### config.mk
export PLATFORM = asap7
export DESIGN_NAME = vga_fb_write_arbiter
export DESIGN_NICKNAME = d
export VERILOG_FILES = /design/src/rtl/vga_pkg.sv /design/src/rtl/vga_colour_sync.sv /design/src/rtl/vga_fb_write_arbiter.sv
export SDC_FILE = /design/constraint.sdc
export NUM_CORES = 1
export LEC_CHECK = 0
export BUFFER_PORTS_ARGS = -buffer_cell BUFx2_ASAP7_75t_R
export CAP_MARGIN = 20
export CELL_PAD_IN_SITES_DETAIL_PLACEMENT = 1
export CELL_PAD_IN_SITES_GLOBAL_PLACEMENT = 1
export CORE_MARGIN = 1
export CORE_UTILIZATION = 40
export CORNER = BC
export CTS_CLUSTER_SIZE = 24
export DETAILED_ROUTE_END_ITERATION = 7
export GPL_TIMING_DRIVEN = 0
export PLACE_DENSITY = 0.77
export SLEW_MARGIN = 20
export SYNTH_ARGS = -nofsm -noshare
export SYNTH_HDL_FRONTEND = slang
export SYNTH_HIERARCHICAL = 1
export SYNTH_MINIMUM_KEEP_SIZE = 0
export SYNTH_SLANG_ARGS = --single-unit
### constraint.sdc
# times in ps, capacitances in fF
create_clock -name CLK -period 176 [get_ports CLK]
set_clock_uncertainty 15 [all_clocks]
set_input_delay 8.8 -clock CLK [delete_from_list [all_inputs] [get_ports CLK]]
set_output_delay 8.8 -clock CLK [all_outputs]
set_load 2 [all_outputs]
### src/rtl/vga_pkg.sv
// Shared definitions for the VGA frame-buffer write path.
//   - Frame geometry (160x120, 1 bit per pixel) and address widths.
//   - Sized limit constants so comparisons stay width-matched.
//   - FB_ADDR packing helper: {row, column}.
//   - Arbiter state and last-grant encodings.
package vga_pkg;

    localparam int H_PIXELS  = 160;
    localparam int V_PIXELS  = 120;
    localparam int X_BITS    = 8;
    localparam int Y_BITS    = 7;
    localparam int ADDR_BITS = X_BITS + Y_BITS;

    // First out-of-range coordinate and last valid coordinate per axis.
    localparam logic [X_BITS-1:0] X_LIMIT = X_BITS'(H_PIXELS);
    localparam logic [Y_BITS-1:0] Y_LIMIT = Y_BITS'(V_PIXELS);
    localparam logic [X_BITS-1:0] X_LAST  = X_BITS'(H_PIXELS - 1);
    localparam logic [Y_BITS-1:0] Y_LAST  = Y_BITS'(V_PIXELS - 1);

    typedef enum logic {
        IDLE,
        FILL
    } state_t;

    // Which requester took the previous FILL-state write slot.
    typedef enum logic {
        GRANT_A,
        GRANT_FILL
    } grant_t;

    function automatic logic [ADDR_BITS-1:0] fb_addr_pack(
        input logic [X_BITS-1:0] x,
        input logic [Y_BITS-1:0] y
    );
        return {y, x};
    endfunction

endpackage

### src/rtl/vga_colour_sync.sv
// Foreground/background colour register with vertical-sync-aligned apply.
// A write lands in a pending register; the pending value is copied to the
// applied register only at the start of vertical sync, so the picture never
// changes colour part-way through a frame.
//   CLK            system clock
//   RESET          synchronous, active-high reset
//   COL_WE         load COL_DATA into the pending register
//   COL_DATA       new colour value ([15:8] foreground, [7:0] background)
//   VGA_VS         vertical sync, active low, generated from CLK
//   CONFIG_COLOURS applied colour register
module vga_colour_sync #(
    parameter logic [15:0] RESET_COLOURS = 16'hFF00
) (
    input  logic        CLK,
    input  logic        RESET,
    input  logic        COL_WE,
    input  logic [15:0] COL_DATA,
    input  logic        VGA_VS,
    output logic [15:0] CONFIG_COLOURS
);

    logic [15:0] pending;
    logic        vs_q;
    logic        vs_fall;

    // Sync is already in the CLK domain, so a single history flop suffices.
    assign vs_fall = vs_q & ~VGA_VS;

    // NOTE: non-blocking assignments make every right-hand side read the
    // pre-edge value, so a COL_WE in the edge cycle applies the old pending
    // value and the new one waits for the next frame.
    always_ff @(posedge CLK) begin
        if (RESET) begin
            vs_q           <= 1'b1;
            pending        <= RESET_COLOURS;
            CONFIG_COLOURS <= RESET_COLOURS;
        end else begin
            vs_q <= VGA_VS;
            if (COL_WE) begin
                pending <= COL_DATA;
            end
            if (vs_fall) begin
                CONFIG_COLOURS <= pending;
            end
        end
    end

endmodule

### src/rtl/vga_fb_write_arbiter.sv
// Owner of the frame-buffer write port. A single-pixel bus requester and an
// internal fill/clear engine share one write slot per cycle; while a fill
// runs they alternate round-robin. Writes are registered: a grant or fill
// slot in cycle n shows up on FB_WE/FB_ADDR/FB_DATA in cycle n+1.
//   CLK, RESET           clock, synchronous active-high reset
//   REQ_A/A_X/A_Y/A_PIXEL bus pixel-write request, held until GNT_A
//   GNT_A                combinational accept of the bus request
//   OOR_A                pulse: accepted request was out of range, dropped
//   FILL_START/VALUE     start a whole-frame fill with FILL_VALUE
//   FILL_ABORT           stop a running fill
//   FILL_BUSY            fill engine active
//   COL_WE/COL_DATA      colour register write
//   VGA_VS               vertical sync (active low) for colour apply
//   CONFIG_COLOURS       applied colour register
//   FB_WE/FB_ADDR/FB_DATA frame-buffer write port, FB_ADDR = {Y, X}
module vga_fb_write_arbiter
    import vga_pkg::*;
#(
    parameter logic [15:0] RESET_COLOURS = 16'hFF00
) (
    input  logic                 CLK,
    input  logic                 RESET,
    input  logic                 REQ_A,
    input  logic [X_BITS-1:0]    A_X,
    input  logic [Y_BITS-1:0]    A_Y,
    input  logic                 A_PIXEL,
    output logic                 GNT_A,
    output logic                 OOR_A,
    input  logic                 FILL_START,
    input  logic                 FILL_VALUE,
    input  logic                 FILL_ABORT,
    output logic                 FILL_BUSY,
    input  logic                 COL_WE,
    input  logic [15:0]          COL_DATA,
    input  logic                 VGA_VS,
    output logic [15:0]          CONFIG_COLOURS,
    output logic                 FB_WE,
    output logic [ADDR_BITS-1:0] FB_ADDR,
    output logic                 FB_DATA
);

    state_t              state, state_next;
    grant_t              last_grant, last_grant_next;
    logic [X_BITS-1:0]   fill_x;
    logic [Y_BITS-1:0]   fill_y;
    logic                fill_value;
    logic                fill_slot;
    logic                fill_last;
    logic                a_in_range;

    assign fill_last  = (fill_x == X_LAST) && (fill_y == Y_LAST);
    assign a_in_range = (A_X < X_LIMIT) && (A_Y < Y_LIMIT);
    // The final fill slot moves state to IDLE, so busy drops in the same
    // cycle that the last fill write appears on FB_WE.
    assign FILL_BUSY  = (state == FILL);

    // NOTE: every always_comb output gets a default first so no path
    // leaves a value unassigned and infers a latch.
    always_comb begin
        state_next      = state;
        last_grant_next = last_grant;
        GNT_A           = 1'b0;
        fill_slot       = 1'b0;
        unique case (state)
            IDLE: begin
                GNT_A = REQ_A;
                if (FILL_START) begin
                    state_next = FILL;
                end
            end
            FILL: begin
                if (REQ_A && last_grant == GRANT_FILL) begin
                    GNT_A           = 1'b1;
                    last_grant_next = GRANT_A;
                end else if (!FILL_ABORT) begin
                    fill_slot       = 1'b1;
                    last_grant_next = GRANT_FILL;
                end
                // A bus grant in the abort cycle still completes.
                if (FILL_ABORT || (fill_slot && fill_last)) begin
                    state_next = IDLE;
                end
            end
            default: begin
                state_next = IDLE;
            end
        endcase
    end

    always_ff @(posedge CLK) begin
        if (RESET) begin
            state      <= IDLE;
            last_grant <= GRANT_FILL;
            fill_x     <= '0;
            fill_y     <= '0;
            fill_value <= 1'b0;
            FB_WE      <= 1'b0;
            FB_ADDR    <= '0;
            FB_DATA    <= 1'b0;
            OOR_A      <= 1'b0;
        end else begin
            state      <= state_next;
            last_grant <= last_grant_next;

            if (state == IDLE && FILL_START) begin
                fill_x     <= '0;
                fill_y     <= '0;
                fill_value <= FILL_VALUE;
            end else if (fill_slot) begin
                if (fill_x == X_LAST) begin
                    fill_x <= '0;
                    fill_y <= fill_y + 1'b1;
                end else begin
                    fill_x <= fill_x + 1'b1;
                end
            end

            // Address and data hold their last values when nothing is written.
            FB_WE <= 1'b0;
            OOR_A <= 1'b0;
            if (GNT_A) begin
                if (a_in_range) begin
                    FB_WE   <= 1'b1;
                    FB_ADDR <= fb_addr_pack(A_X, A_Y);
                    FB_DATA <= A_PIXEL;
                end else begin
                    OOR_A <= 1'b1;
                end
            end else if (fill_slot) begin
                FB_WE   <= 1'b1;
                FB_ADDR <= fb_addr_pack(fill_x, fill_y);
                FB_DATA <= fill_value;
            end
        end
    end

    vga_colour_sync #(
        .RESET_COLOURS (RESET_COLOURS)
    ) u_colour_sync (
        .CLK            (CLK),
        .RESET          (RESET),
        .COL_WE         (COL_WE),
        .COL_DATA       (COL_DATA),
        .VGA_VS         (VGA_VS),
        .CONFIG_COLOURS (CONFIG_COLOURS)
    );

endmodule

# After elaboration in Yosys (flattened, before gate mapping)
# Index checks and enable logic that the tools add are counted.
[totals]
reg_bits = 69
word_cells = 58
output_inout_bits = 36
[classes]
reduce_logical = 12
bitwise_logic = 4
n_eq_ne = 4
muxes = 22
n_lt_le_gt_ge = 2
add_sub_neg = 2
[op_table]
columns = ["op", "n"]
rows = [
  ["$mux 15", 3],
  ["$mux 1", 16],
  ["$add 8x1->8 const B", 1],
  ["$eq 8x8->1 const B", 1],
  ["$lt 8x8->1 const B", 1],
  ["$mux 8", 1],
  ["$add 7x1->7 const B", 1],
  ["$eq 7x7->1 const B", 1],
  ["$lt 7x7->1 const B", 1],
  ["$reduce_and 2->1", 3],
  ["$logic_and 1x1->1", 5],
  ["$ne 2x1->1 const B", 2],
  ["$pmux 1 s2", 2],
  ["$reduce_or 2->1", 2],
  ["$not 1->1", 3],
  ["$reduce_bool 2->1", 1],
  ["$and 1x1->1", 1],
  ["$logic_or 1x1->1", 1],
]

# Logic depth before layout (Yosys ltp)
# Gate-level depths: netlist of run 1.
[logic_depth]
ltp_word = 7
depth_mapped = 7
ltp_nobuf = 4

# Cells and area by module
# The synthesis of run 1 kept the hierarchy.
[modules_own_cells]
columns = ["module", "area_each_um2", "cells_each", "n_inst"]
rows = [
  ["vga_fb_write_arbiter", 30.778, 241, 1],
  ["vga_colour_sync", 19.464, 143, 1],
]

# Worst setup path after synthesis of run 1
# OpenSTA, ideal clock, no wires.
[synth_timing]
kind = "flip-flop to flip-flop"
from = "register state, in the netlist FILL_BUSY"
to = "register FB_WE"
required_time_ps = 146.0
setup_slack_ps = -19.9
setup_time_ps = 15.0
t_arrival_ps = 165.9
stages_incl_launch_ff = 8
cell_sequence = "DFFHQNx1 -> OR2x2 -> BUFx6f -> AO21x1 -> BUFx6f -> OAI21x1 -> BUFx6f -> AND2x2"
[synth_via]
elab_chain_cells = 3
[synth_lines]
columns = ["element", "line", "rtl"]
rows = [
  ["start, declared", "vga_fb_write_arbiter.sv:42", "state_t state, state_next;"],
  ["start signal, assigned", "vga_fb_write_arbiter.sv:102", "state <= state_next;"],
  ["$not 1->1 or $mux 1 (tied branches)", "--", ""],
  ["$pmux 1 s2 or $mux 1 (tied branches)", "vga_fb_write_arbiter.sv:64, vga_fb_write_arbiter.sv:129", ""],
  ["$mux 1 *", "vga_fb_write_arbiter.sv:121", "if (GNT_A) begin"],
  ["end signal, assigned", "vga_fb_write_arbiter.sv:119", "FB_WE <= 1'b0;"],
  ["end signal, assigned", "vga_fb_write_arbiter.sv:123", "FB_WE <= 1'b1;"],
  ["end signal, assigned", "vga_fb_write_arbiter.sv:130", "FB_WE <= 1'b1;"],
  ["end, declared", "vga_fb_write_arbiter.sv:37", "output logic FB_WE,"],
]
# Mark *: on every way between the ends. The rest lies on a longest branch, timed or not.
# A chain may end at the register's enable or synchronous reset.

# Worst setup path in the final report of run 1
[layout_timing]
from = "register state, in the netlist FILL_BUSY"
to = "register FB_ADDR[6]"
[layout_via]
elab_chain_cells = 4
[layout_lines]
columns = ["element", "line", "rtl"]
rows = [
  ["$not 1->1", "--", ""],
  ["$pmux 1 s2", "vga_fb_write_arbiter.sv:64", "unique case (state)"],
  ["$ne 2x1->1 (no line) or $reduce_bool 2->1 (tied branches)", "--", ""],
  ["$reduce_and 2->1 (no line)", "--", ""],
  ["end signal, assigned", "vga_fb_write_arbiter.sv:124", "FB_ADDR <= fb_addr_pack(A_X, A_Y);"],
  ["end signal, assigned", "vga_fb_write_arbiter.sv:131", "FB_ADDR <= fb_addr_pack(fill_x, fill_y);"],
  ["end, declared", "vga_fb_write_arbiter.sv:38", "output logic [ADDR_BITS-1:0] FB_ADDR,"],
]
# Parallel ways exist; a longest one is shown, timed or not.

==> flow_metrics.env, run 1 <==
export IMPL_viasPerCell=6.355
export IMPL_n_antenna_cell=0
export IMPL_run_status="finished, violations left"
export IMPL_power_density_mw_per_mm2=21120
export IMPL_die_x_microns=13.21
export IMPL_worstMarginPinSlew_ps=44.35
export IMPL_worst_slack_ps=-11.11
export IMPL_avgSynthCellArea_sq_um=0.1308
export IMPL_postLayoutCellArea_sq_um=69.46
export IMPL_slew_violations=0
export IMPL_drive_above_1_share_pct=55.52
export IMPL_grt_overflow=0
export IMPL_vias=4264
export IMPL_synth_top_cell_area_share_pct=40.05
export IMPL_finalCriticalPeriod_ps=187.1
export IMPL_gp_congestion=0.5529
export IMPL_max_slew_margin_rel_pct=86.14
export IMPL_tns_ps=-149.6
export IMPL_avgRoutedWirePerCell_microns=1.888
export IMPL_synth_area_leader_cell="DFFHQNx1"
export IMPL_dp_slack_ps=-32.14
export IMPL_finalHoldViolCount=0
export IMPL_grt_pass1_wl_microns=2032
export IMPL_drtIter0Drc=68
export IMPL_multiInputGateArea_sq_um=24.76
export IMPL_arrival_ps=206
export IMPL_cts_clk_slew_worst_paths_ps=17
export IMPL_io_buffers=74
export IMPL_nets=624
export IMPL_worstSetupStartpointType="register"
export IMPL_max_vdd_ir_drop_mv=13.17
export IMPL_crit_top_cell="BUFx3"
export IMPL_start_util_pct=40.60
export IMPL_dp_hpwl_microns=869.4
export IMPL_synthToLayoutAreaGrowth_pct=38.25
export IMPL_fmax_mhz=5345
export IMPL_cp_max_fo=6
export IMPL_io_pins=76
export IMPL_critPathMaxStageDelay_ps=46
export IMPL_synthesis_nets=424
export IMPL_synthTopCellsByArea="DFFHQNx1 (40%), OA211x2 (12%), AOI211x1 (6.6%)"
export IMPL_holdCritPathClass="input port to register"
export IMPL_cts_sinks=69
export IMPL_ys_seq_area_share_pct=40.05
export IMPL_fin_cells=671
export IMPL_m3_length_microns=654
export IMPL_track_usage_pct=9.031
export IMPL_num_rows=41
export IMPL_totalWireLength_microns=1267
export IMPL_p_leak_nw=43.73
export IMPL_finalSetupViolations=23
export IMPL_cts_tree="done"
export IMPL_path_cells="BUFx3 > INVx2 > AO21x2 > BUFx3 > BUFx6f > OA211x2 > AOI211x1"
export IMPL_placed_area_sq_um=58.06
export IMPL_route_m4_wl_microns=95
export IMPL_synth_cell_types=36
export IMPL_die_area_sq_um=174.4
export IMPL_die_h_microns=13.21
export IMPL_async_reset_ff_share_pct=0
export IMPL_whs_ps=1.910
export IMPL_crit_buf_inv=4
export IMPL_synth_area_sq_um=50.24
export IMPL_rsz0062_at_grt="yes"
export IMPL_synth_most_common_cell="DFFHQNx1"
export IMPL_grt_max_degree=12
export IMPL_crit_family="compound AO/OA/AOI/OAI gates"
export IMPL_regArea_sq_um=20.15
export IMPL_yosysWarnings=33
export IMPL_drtAntennaViolNets=0
export IMPL_fillers=939
export IMPL_fp_coreArea_sq_um=123.7
export IMPL_crit_type="register to register"
export IMPL_route_detailed_drc=0
export IMPL_ys_seq_elements=69
export IMPL_clockBufferDepth=2
export IMPL_violations="negative setup slack"
export IMPL_fin_crit_sh_pct=106.3
export IMPL_wl_m2_microns=470
export IMPL_synth_flop_cell="DFFHQNx1"
export IMPL_postSynthCellCount=384
export IMPL_placed_cells=540
export IMPL_cts_inserted_buffers=9
export IMPL_dr_pass1_iters=4
export IMPL_worst_ep_required_time_ps=195
export IMPL_cp_slowest_cell="DFFHQNx1"
export IMPL_htreeDepth=3
export IMPL_synth_commonest_cells="DFFHQNx1 (69), INVx1 (57), OA211x2 (53)"
export IMPL_clkLatencyLatePin_ps=47
export IMPL_cap_violations=0
export IMPL_grt_pass1_vias=4322
export IMPL_worst_setup_path_end_kind="register"
export IMPL_root_buffer="BUFx4"
[worst paths after layout]
path | from | endpoint | cells past startpoint | slack (ps)
setup reg to reg | FILL_BUSY$_SDFF_PP0_ | FB_ADDR[6]$_SDFFE_PP0P_ | 7 | -11
hold / removal | A_X[2] | FB_ADDR[2]$_SDFFE_PP0P_ | 5 | 2
hold reg to reg | u_colour_sync/pending[14]$_SDFFE_PP1P_ | u_colour_sync/CONFIG_COLOURS[14]$_SDFFE_PP1P_ | 2 | 33
setup / recovery | FILL_BUSY$_SDFF_PP0_ | FB_ADDR[6]$_SDFFE_PP0P_ | 7 | -11
[power breakdown]
group          internal [mW]  switching [mW]
sequential             0.628          0.0190
combinational          0.172           0.140
clock                  0.286           0.222
total                   1.09           0.381
[flip-flops by register name, summed over array words and instances, names as in the netlist]
register,flops
FB_ADDR,15
FB_DATA,1
FB_WE,1
FILL_BUSY,1
OOR_A,1
fill_value,1
fill_x,8
fill_y,7
last_grant,1
u_colour_sync/CONFIG_COLOURS,16
u_colour_sync/pending,16
u_colour_sync/vs_q,1
[cell usage in the layout, fill, tap and decap left out, drive strengths merged, types with 2 or more instances in the layout]
| master | n |
|---|---|
| BUF | 233 |
| DFFHQN | 69 |
| INV | 60 |
| OA211 | 53 |
| NAND2 | 29 |
| AO21 | 29 |
| AND3 | 23 |
| AOI211 | 19 |
| OR2 | 17 |
| NOR2 | 12 |
| AOI21 | 8 |
| OR3 | 7 |
| AND2 | 6 |
| OR4 | 5 |
| OAI21 | 5 |
| AND5 | 3 |
| OR5 | 2 |
[final cells by class]
| type | instances | area share, % |
|---|---|---|
| Multi-Input combinational cell | 227 | 35.64 |
| Sequential cell | 69 | 29.01 |
| Clock inverter | 1 | 0.1050 |
| Clock buffer | 15 | 2.897 |
| Timing Repair Buffer | 191 | 20.82 |
| Inverter | 59 | 3.862 |
| Buffer | 27 | 4.219 |
| Tap cell | 82 | 3.442 |
[worst reg2reg max path: stages, from the launching register on]
cell and delay, ps:
DFFHQNx1 46, BUFx3 18, INVx2 6, AO21x2 23, BUFx3 19, BUFx6f 13
OA211x2 23, AOI211x1 11
[metrics by stage]
step           utilization [%]  power (mW)
6_report                 56.13       1.467
5_1_grt                  56.13       1.506
4_1_cts                  55.21       1.463
3_5_place_dp             46.92      0.9162
3_3_place_gp             46.92      0.9130
2_1_floorplan                -      0.8477
[cell families (layout without fill, tap and decap cells)]
logic type,count (synthesis),after routing,share of synthesized area (%)
flip-flops,69,69,40.05
XOR/XNOR,2,2,0.6384
AO/OA/AOI/OAI,119,119,28.87
buffers and inverters,88,293,11.11
AND/OR/NAND/NOR,106,106,19.33
[repair_timing]
action                     in CTS  in global routing
resized for setup              17                  7
setup buffers                  14                  7
pin swaps                       9                 10
hold endpoints to repair       56                  5
hold buffers                   90                  5
gates cloned                    1                  0
setup endpoints to repair      29                 31
[metal layers]
metal	global-route usage, %	share of wire, %
M4	2.350	7.5
M2	18.24	37
M7	0	0
M3	19.75	52
M5	3.468	3.7
M6	0	0
Power figures use the tool's default switching activity.
==> inputs of run 2 (changes only) <==
SKIP_CTS_REPAIR_TIMING = 1   (was unset)
==> run 2 against run 1 <==
The run still ends with negative setup slack unresolved. Die area unchanged. Sequential power about the same. Critical path depth decreased by 2. Total power decreased by 0.27%. Sequential share of layout area increased by 0.27 points. Worst hold slack got worse by 1.5 ps. Non-clock buffer count decreased by 4. Via count decreased by 1.7%. Final cell count decreased by 0.60%. Highest routed layer unchanged. Wire length decreased by 2.9%. Fmax decreased by 2.0%. Largest cell class unchanged. Core utilization decreased by 0.55 points.
==> flow_metrics.env, run 2 (synthesis results as in run 1) <==
export IMPL_run_status="finished, violations left"
export IMPL_violations="negative setup slack"
export IMPL_route_detailed_drc=0
export IMPL_fin_util_pct=55.58
export IMPL_fillers=937
export IMPL_worst_setup_path_end_kind="register"
export IMPL_rsz0062_at_grt="yes"
export IMPL_fin_crit_sh_pct=108.5
export IMPL_finalCriticalPeriod_ps=191.0
export IMPL_die_x_microns=13.21
export IMPL_root_buffer="BUFx4"
export IMPL_route_m4_wl_microns=83
export IMPL_viasPerCell=6.286
export IMPL_slew_violations=0
export IMPL_regArea_sq_um=20.14
export IMPL_final_common_cell="BUFx2"
export IMPL_max_vdd_ir_drop_mv=13.51
export IMPL_totalWireLength_microns=1230
export IMPL_clkLatencyLatePin_ps=47
export IMPL_rr_startpoint="fill_x[0]$_SDFFE_PP0P_"
export IMPL_cts_tree="done"
export IMPL_rr_endpoint="fill_y[5]$_SDFFE_PP0P_"
export IMPL_cts_sinks=69
export IMPL_grt_overflow=0
export IMPL_finalHoldViolCount=0
export IMPL_multiInputGateArea_sq_um=24.64
export IMPL_grt_pass1_vias=3781
export IMPL_fp_coreArea_sq_um=123.7
export IMPL_gp_congestion=0.5529
export IMPL_max_slew_margin_rel_pct=86.25
export IMPL_arrival_ps=223
export IMPL_cp_endpoint="fill_y[5]$_SDFFE_PP0P_"
export IMPL_drtIter0Drc=51
export IMPL_grt_max_degree=12
export IMPL_vias=4193
export IMPL_ff2ff_path_depth=5
export IMPL_power_density_mw_per_mm2=21270
export IMPL_critPathLaunch="fill_x[0]$_SDFFE_PP0P_"
export IMPL_io_buffers=74
export IMPL_n_antenna_cell=0
export IMPL_die_h_microns=13.21
export IMPL_start_util_pct=40.60
export IMPL_track_usage_pct=7.919
export IMPL_fmax_mhz=5236
export IMPL_worstSetupStartpointType="register"
export IMPL_cts_inserted_buffers=9
export IMPL_cap_violations=0
export IMPL_worst_slack_ps=-14.98
export IMPL_worstMarginPinSlew_ps=44.01
export IMPL_tns_ps=-216.1
export IMPL_p_leak_nw=42.67
export IMPL_num_rows=41
export IMPL_clockBufferDepth=2
export IMPL_m3_length_microns=630
export IMPL_wl_m2_microns=474
export IMPL_cts_clk_slew_worst_paths_ps=17
export IMPL_avgRoutedWirePerCell_microns=1.844
export IMPL_grt_pass1_wl_microns=1769
export IMPL_htreeDepth=3
export IMPL_top_regs="u_colour_sync/CONFIG_COLOURS (16), u_colour_sync/pending (16), FB_ADDR (15)"
export IMPL_cp_max_fo=8
export IMPL_synthToLayoutAreaGrowth_pct=36.88
export IMPL_die_area_sq_um=174.4
export IMPL_crit_type="register to register"
export IMPL_finalSetupViolations=26
export IMPL_dp_hpwl_microns=869.4
export IMPL_final_cell_mix="BUFx2 (180), DFFHQNx1 (68), INVx1 (54), OA211x2 (53), NAND2x1 (29)"
export IMPL_drtAntennaViolNets=0
export IMPL_dr_pass1_iters=4
export IMPL_io_pins=76
export IMPL_drive_above_1_share_pct=55.04
export IMPL_nets=620
export IMPL_worst_ep_required_time_ps=208
export IMPL_holdCritPathClass="input port to register"
export IMPL_r2r_slack_ps=-15
run 2: changes by cell type in the layout (fill, tap and decap cells not counted), sizes merged:
cell	previous run	this run
BUF	233	229
run 2: metrics by stage:
step	setup WS [ps]	cells	area [sq um]	total power, mW	hold WS [ps]
detailed placement	-32.14	540	58.06	0.9162	11.54
CTS	-36.96	556	60.14	1.407	-40.94
floorplan	-19.87	384	50.27	0.8477	4.426
global placement	-32.04	540	58.06	0.9130	11.15
global route	-18.03	667	68.77	1.502	0.09632
finish	-14.98	667	68.77	1.463	0.4202
run 2: how the worst min path moves through the flow:
stage	from	end	slack, ps	cells after the start
after detailed placement	RESET	u_colour_sync/pending[13]$_SDFFE_PP1P_	12	2
final	A_Y[1]	FB_ADDR[9]$_SDFFE_PP0P_	0.4	5
after global placement	RESET	u_colour_sync/pending[15]$_SDFFE_PP1P_	11	2
after global routing	A_Y[2]	FB_ADDR[10]$_SDFFE_PP0P_	0.1	5
after CTS	RESET	u_colour_sync/pending[12]$_SDFFE_PP1P_	-41	2
after floorplan	FILL_START	fill_y[1]$_SDFFE_PP0P_	4	2
run 2: routing by layer:
layer	global-route usage [%]	vias up	share of wire (%)
M2	16.74	2237	39
M3	16.11	193	51
M6	0	0	0
M4	2.215	50	6.7
M1	-	1713	-
M7	0	-	0
M5	3.679	0	3.3
run 2: final cells by class:
cell class,instances,area share (%)
plain buffers,28,4.304
flip-flops and latches,69,29.28
clock buffers,15,2.926
well taps,82,3.477
repair buffers,186,20.18
clock inverters,1,0.1060
inverters,59,3.901
multi-input cells,227,35.83
run 2: worst max-delay path, cell delays in order (launching register included):
cell and delay, ps:
DFFHQNx1 39, BUFx6f 16, OR4x1 32, OR3x2 37
OR4x1 32, AO21x2 18
run 2: power breakdown:
group	leakage, nW	total [mW]	internal (mW)	switching, mW
logic	30.3	0.309	0.170	0.139
clock network	1.72	0.507	0.286	0.221
registers	10.7	0.647	0.628	0.0187
==> inputs of run 3 (changes only) <==
CORE_UTILIZATION = 47   (was 40)
PLACE_DENSITY = 0.85   (was 0.77)
clock period = 240 ps   (was 176 ps; I/O delays follow)
==> run 3 against run 2 <==
Global-route usage is 0.91 points higher. The run now ends clean. Final area is 2.6% lower. Count of clock-buffer cells in the layout is 1 lower. Highest routed layer unchanged. Register-to-register slack better by 34 ps. Critical path depth is 3 higher.
==> flow_metrics.env, run 3 (synthesis results as in run 1) <==
export IMPL_worst_slack_ps=18.96
export IMPL_num_rows=37
export IMPL_finalSetupViolations=0
export IMPL_ff2ff_path_depth=8
export IMPL_final_common_cell="BUFx2"
export IMPL_drtIter0Drc=145
export IMPL_finalCriticalPeriod_ps=221.0
export IMPL_slew_violations=0
export IMPL_worst_ep_required_time_ps=265
export IMPL_cts_clk_slew_worst_paths_ps=27
export IMPL_path_depth=8
export IMPL_dp_slack_ps=32.62
export IMPL_dp_hpwl_microns=830
export IMPL_max_slew_margin_rel_pct=81.25
export IMPL_drtAntennaViolNets=0
export IMPL_critPathMaxStageDelay_ps=48
export IMPL_cts_inserted_buffers=9
export IMPL_start_util_pct=49.02
export IMPL_io_buffers=74
export IMPL_dr_pass1_iters=4
export IMPL_nets=606
export IMPL_crit_family="buffers and inverters"
export IMPL_crit_top_cell="BUFx6f"
export IMPL_worstSetupStartpointType="register"
export IMPL_avgRoutedWirePerCell_microns=2.264
export IMPL_gp_congestion=0.5510
export IMPL_fin_cells=645
export IMPL_cp_slowest_cell="DFFHQNx1"
export IMPL_vias=4420
export IMPL_multiInputGateArea_sq_um=24.54
export IMPL_whs_path_depth=5
export IMPL_cap_violations=0
export IMPL_cp_max_fo=10
export IMPL_fp_coreArea_sq_um=102.5
export IMPL_worstMarginPinSlew_ps=60.01
export IMPL_route_detailed_drc=0
export IMPL_max_vdd_ir_drop_mv=6.537
export IMPL_n_antenna_cell=0
export IMPL_htreeDepth=3
export IMPL_rsz0062_at_grt="no"
export IMPL_holdCritPathClass="input port to register"
export IMPL_regArea_sq_um=20.12
export IMPL_top_regs="u_colour_sync/CONFIG_COLOURS (16), u_colour_sync/pending (16), FB_ADDR (15)"
export IMPL_grt_max_degree=13
export IMPL_finalPower_mw=1.080
export IMPL_run_status="finished, final reports clean"
export IMPL_clockBufferDepth=2
export IMPL_root_buffer="BUFx2"
export IMPL_tns_ps=0
export IMPL_die_x_microns=12.34
export IMPL_drive_above_1_share_pct=53.06
export IMPL_grt_overflow=0
export IMPL_crit_type="register to register"
export IMPL_finalHoldViolCount=0
export IMPL_final_cell_mix="BUFx2 (197), DFFHQNx1 (69), INVx1 (57), OA211x2 (53), NAND2x1 (29)"
export IMPL_fin_crit_sh_pct=92.10
export IMPL_arrival_ps=246
export IMPL_path_cells="OR2x2 > BUFx6f > AO21x1 > BUFx6f > BUFx4f > OA211x2 > AOI211x1 > BUFx2"
export IMPL_power_density_mw_per_mm2=16120
export IMPL_cts_tree="done"
export IMPL_cts_sinks=69
export IMPL_die_h_microns=12.34
export IMPL_totalWireLength_microns=1460
export IMPL_worst_setup_path_end_kind="register"
export IMPL_crit_buf_inv=4
export IMPL_viasPerCell=6.853
export IMPL_io_pins=76
export IMPL_grt_pass1_wl_microns=1696
export IMPL_placed_cells=532
export IMPL_fillers=820
export IMPL_p_leak_nw=40.38
export IMPL_clkLatencyLatePin_ps=49
export IMPL_synthToLayoutAreaGrowth_pct=33.37
export IMPL_fmax_mhz=4524
export IMPL_die_area_sq_um=152.3
export IMPL_track_usage_pct=8.825
export IMPL_grt_pass1_vias=3619
[run 3: cell count changes in the layout (fill, tap and decap cells not counted), sizes merged]
cell | previous run | this run
BUF | 229 | 214
INV | 60 | 61
[run 3: final cells by class]
type / instances / share of cell area (%)
tap: 74 / 3.220
timing repair buffer: 171 / 18.60
clock buffer: 14 / 2.916
multi-input combinational: 227 / 36.62
sequential: 69 / 30.03
clock inverter: 2 / 0.2829
buffer: 29 / 4.395
inverter: 59 / 3.938
[run 3: path summary, 6_finish.rpt]
path | from | slack (ps) | end
worst max-delay path | FILL_BUSY$_SDFF_PP0_ | 19 | FB_ADDR[8]$_SDFFE_PP0P_
worst min-delay path | A_Y[1] | 3 | FB_ADDR[9]$_SDFFE_PP0P_
worst max register to register | FILL_BUSY$_SDFF_PP0_ | 19 | FB_ADDR[8]$_SDFFE_PP0P_
worst min register to register | u_colour_sync/pending[13]$_SDFFE_PP1P_ | 32 | u_colour_sync/CONFIG_COLOURS[13]$_SDFFE_PP1P_
[run 3: worst register-to-register path: stages (launching register included)]
cell,delay [ps]
DFFHQNx1,48
OR2x2,22
BUFx6f,15
AO21x1,22
BUFx6f,18
BUFx4f,20
OA211x2,28
AOI211x1,10
BUFx2,16
[run 3: stage by stage]
step | util, % | hold WS (ps) | area, sq um
global route | 65.38 | 1.057 | 67.01
floorplan | - | 7.626 | 50.24
global placement | 56.39 | 14.83 | 57.80
CTS | 58.48 | -39.20 | 59.94
detailed placement | 56.39 | 14.83 | 57.80
finish | 65.38 | 2.568 | 67.01
[run 3: routing by layer]
| layer | global-route usage [%] | wire length [microns] |
|---|---|---|
| M7 | 0 | 0 |
| M6 | 0 | 0 |
| M5 | 3.991 | 66 |
| M4 | 3.068 | 125 |
| M3 | 16.50 | 754 |
| M2 | 19.91 | 515 |
[run 3: power breakdown]
part / switching (mW) / total [mW] / internal (mW)
combinational: 0.104 / 0.222 / 0.118
clock: 0.174 / 0.384 / 0.210
sequential: 0.0147 / 0.474 / 0.459
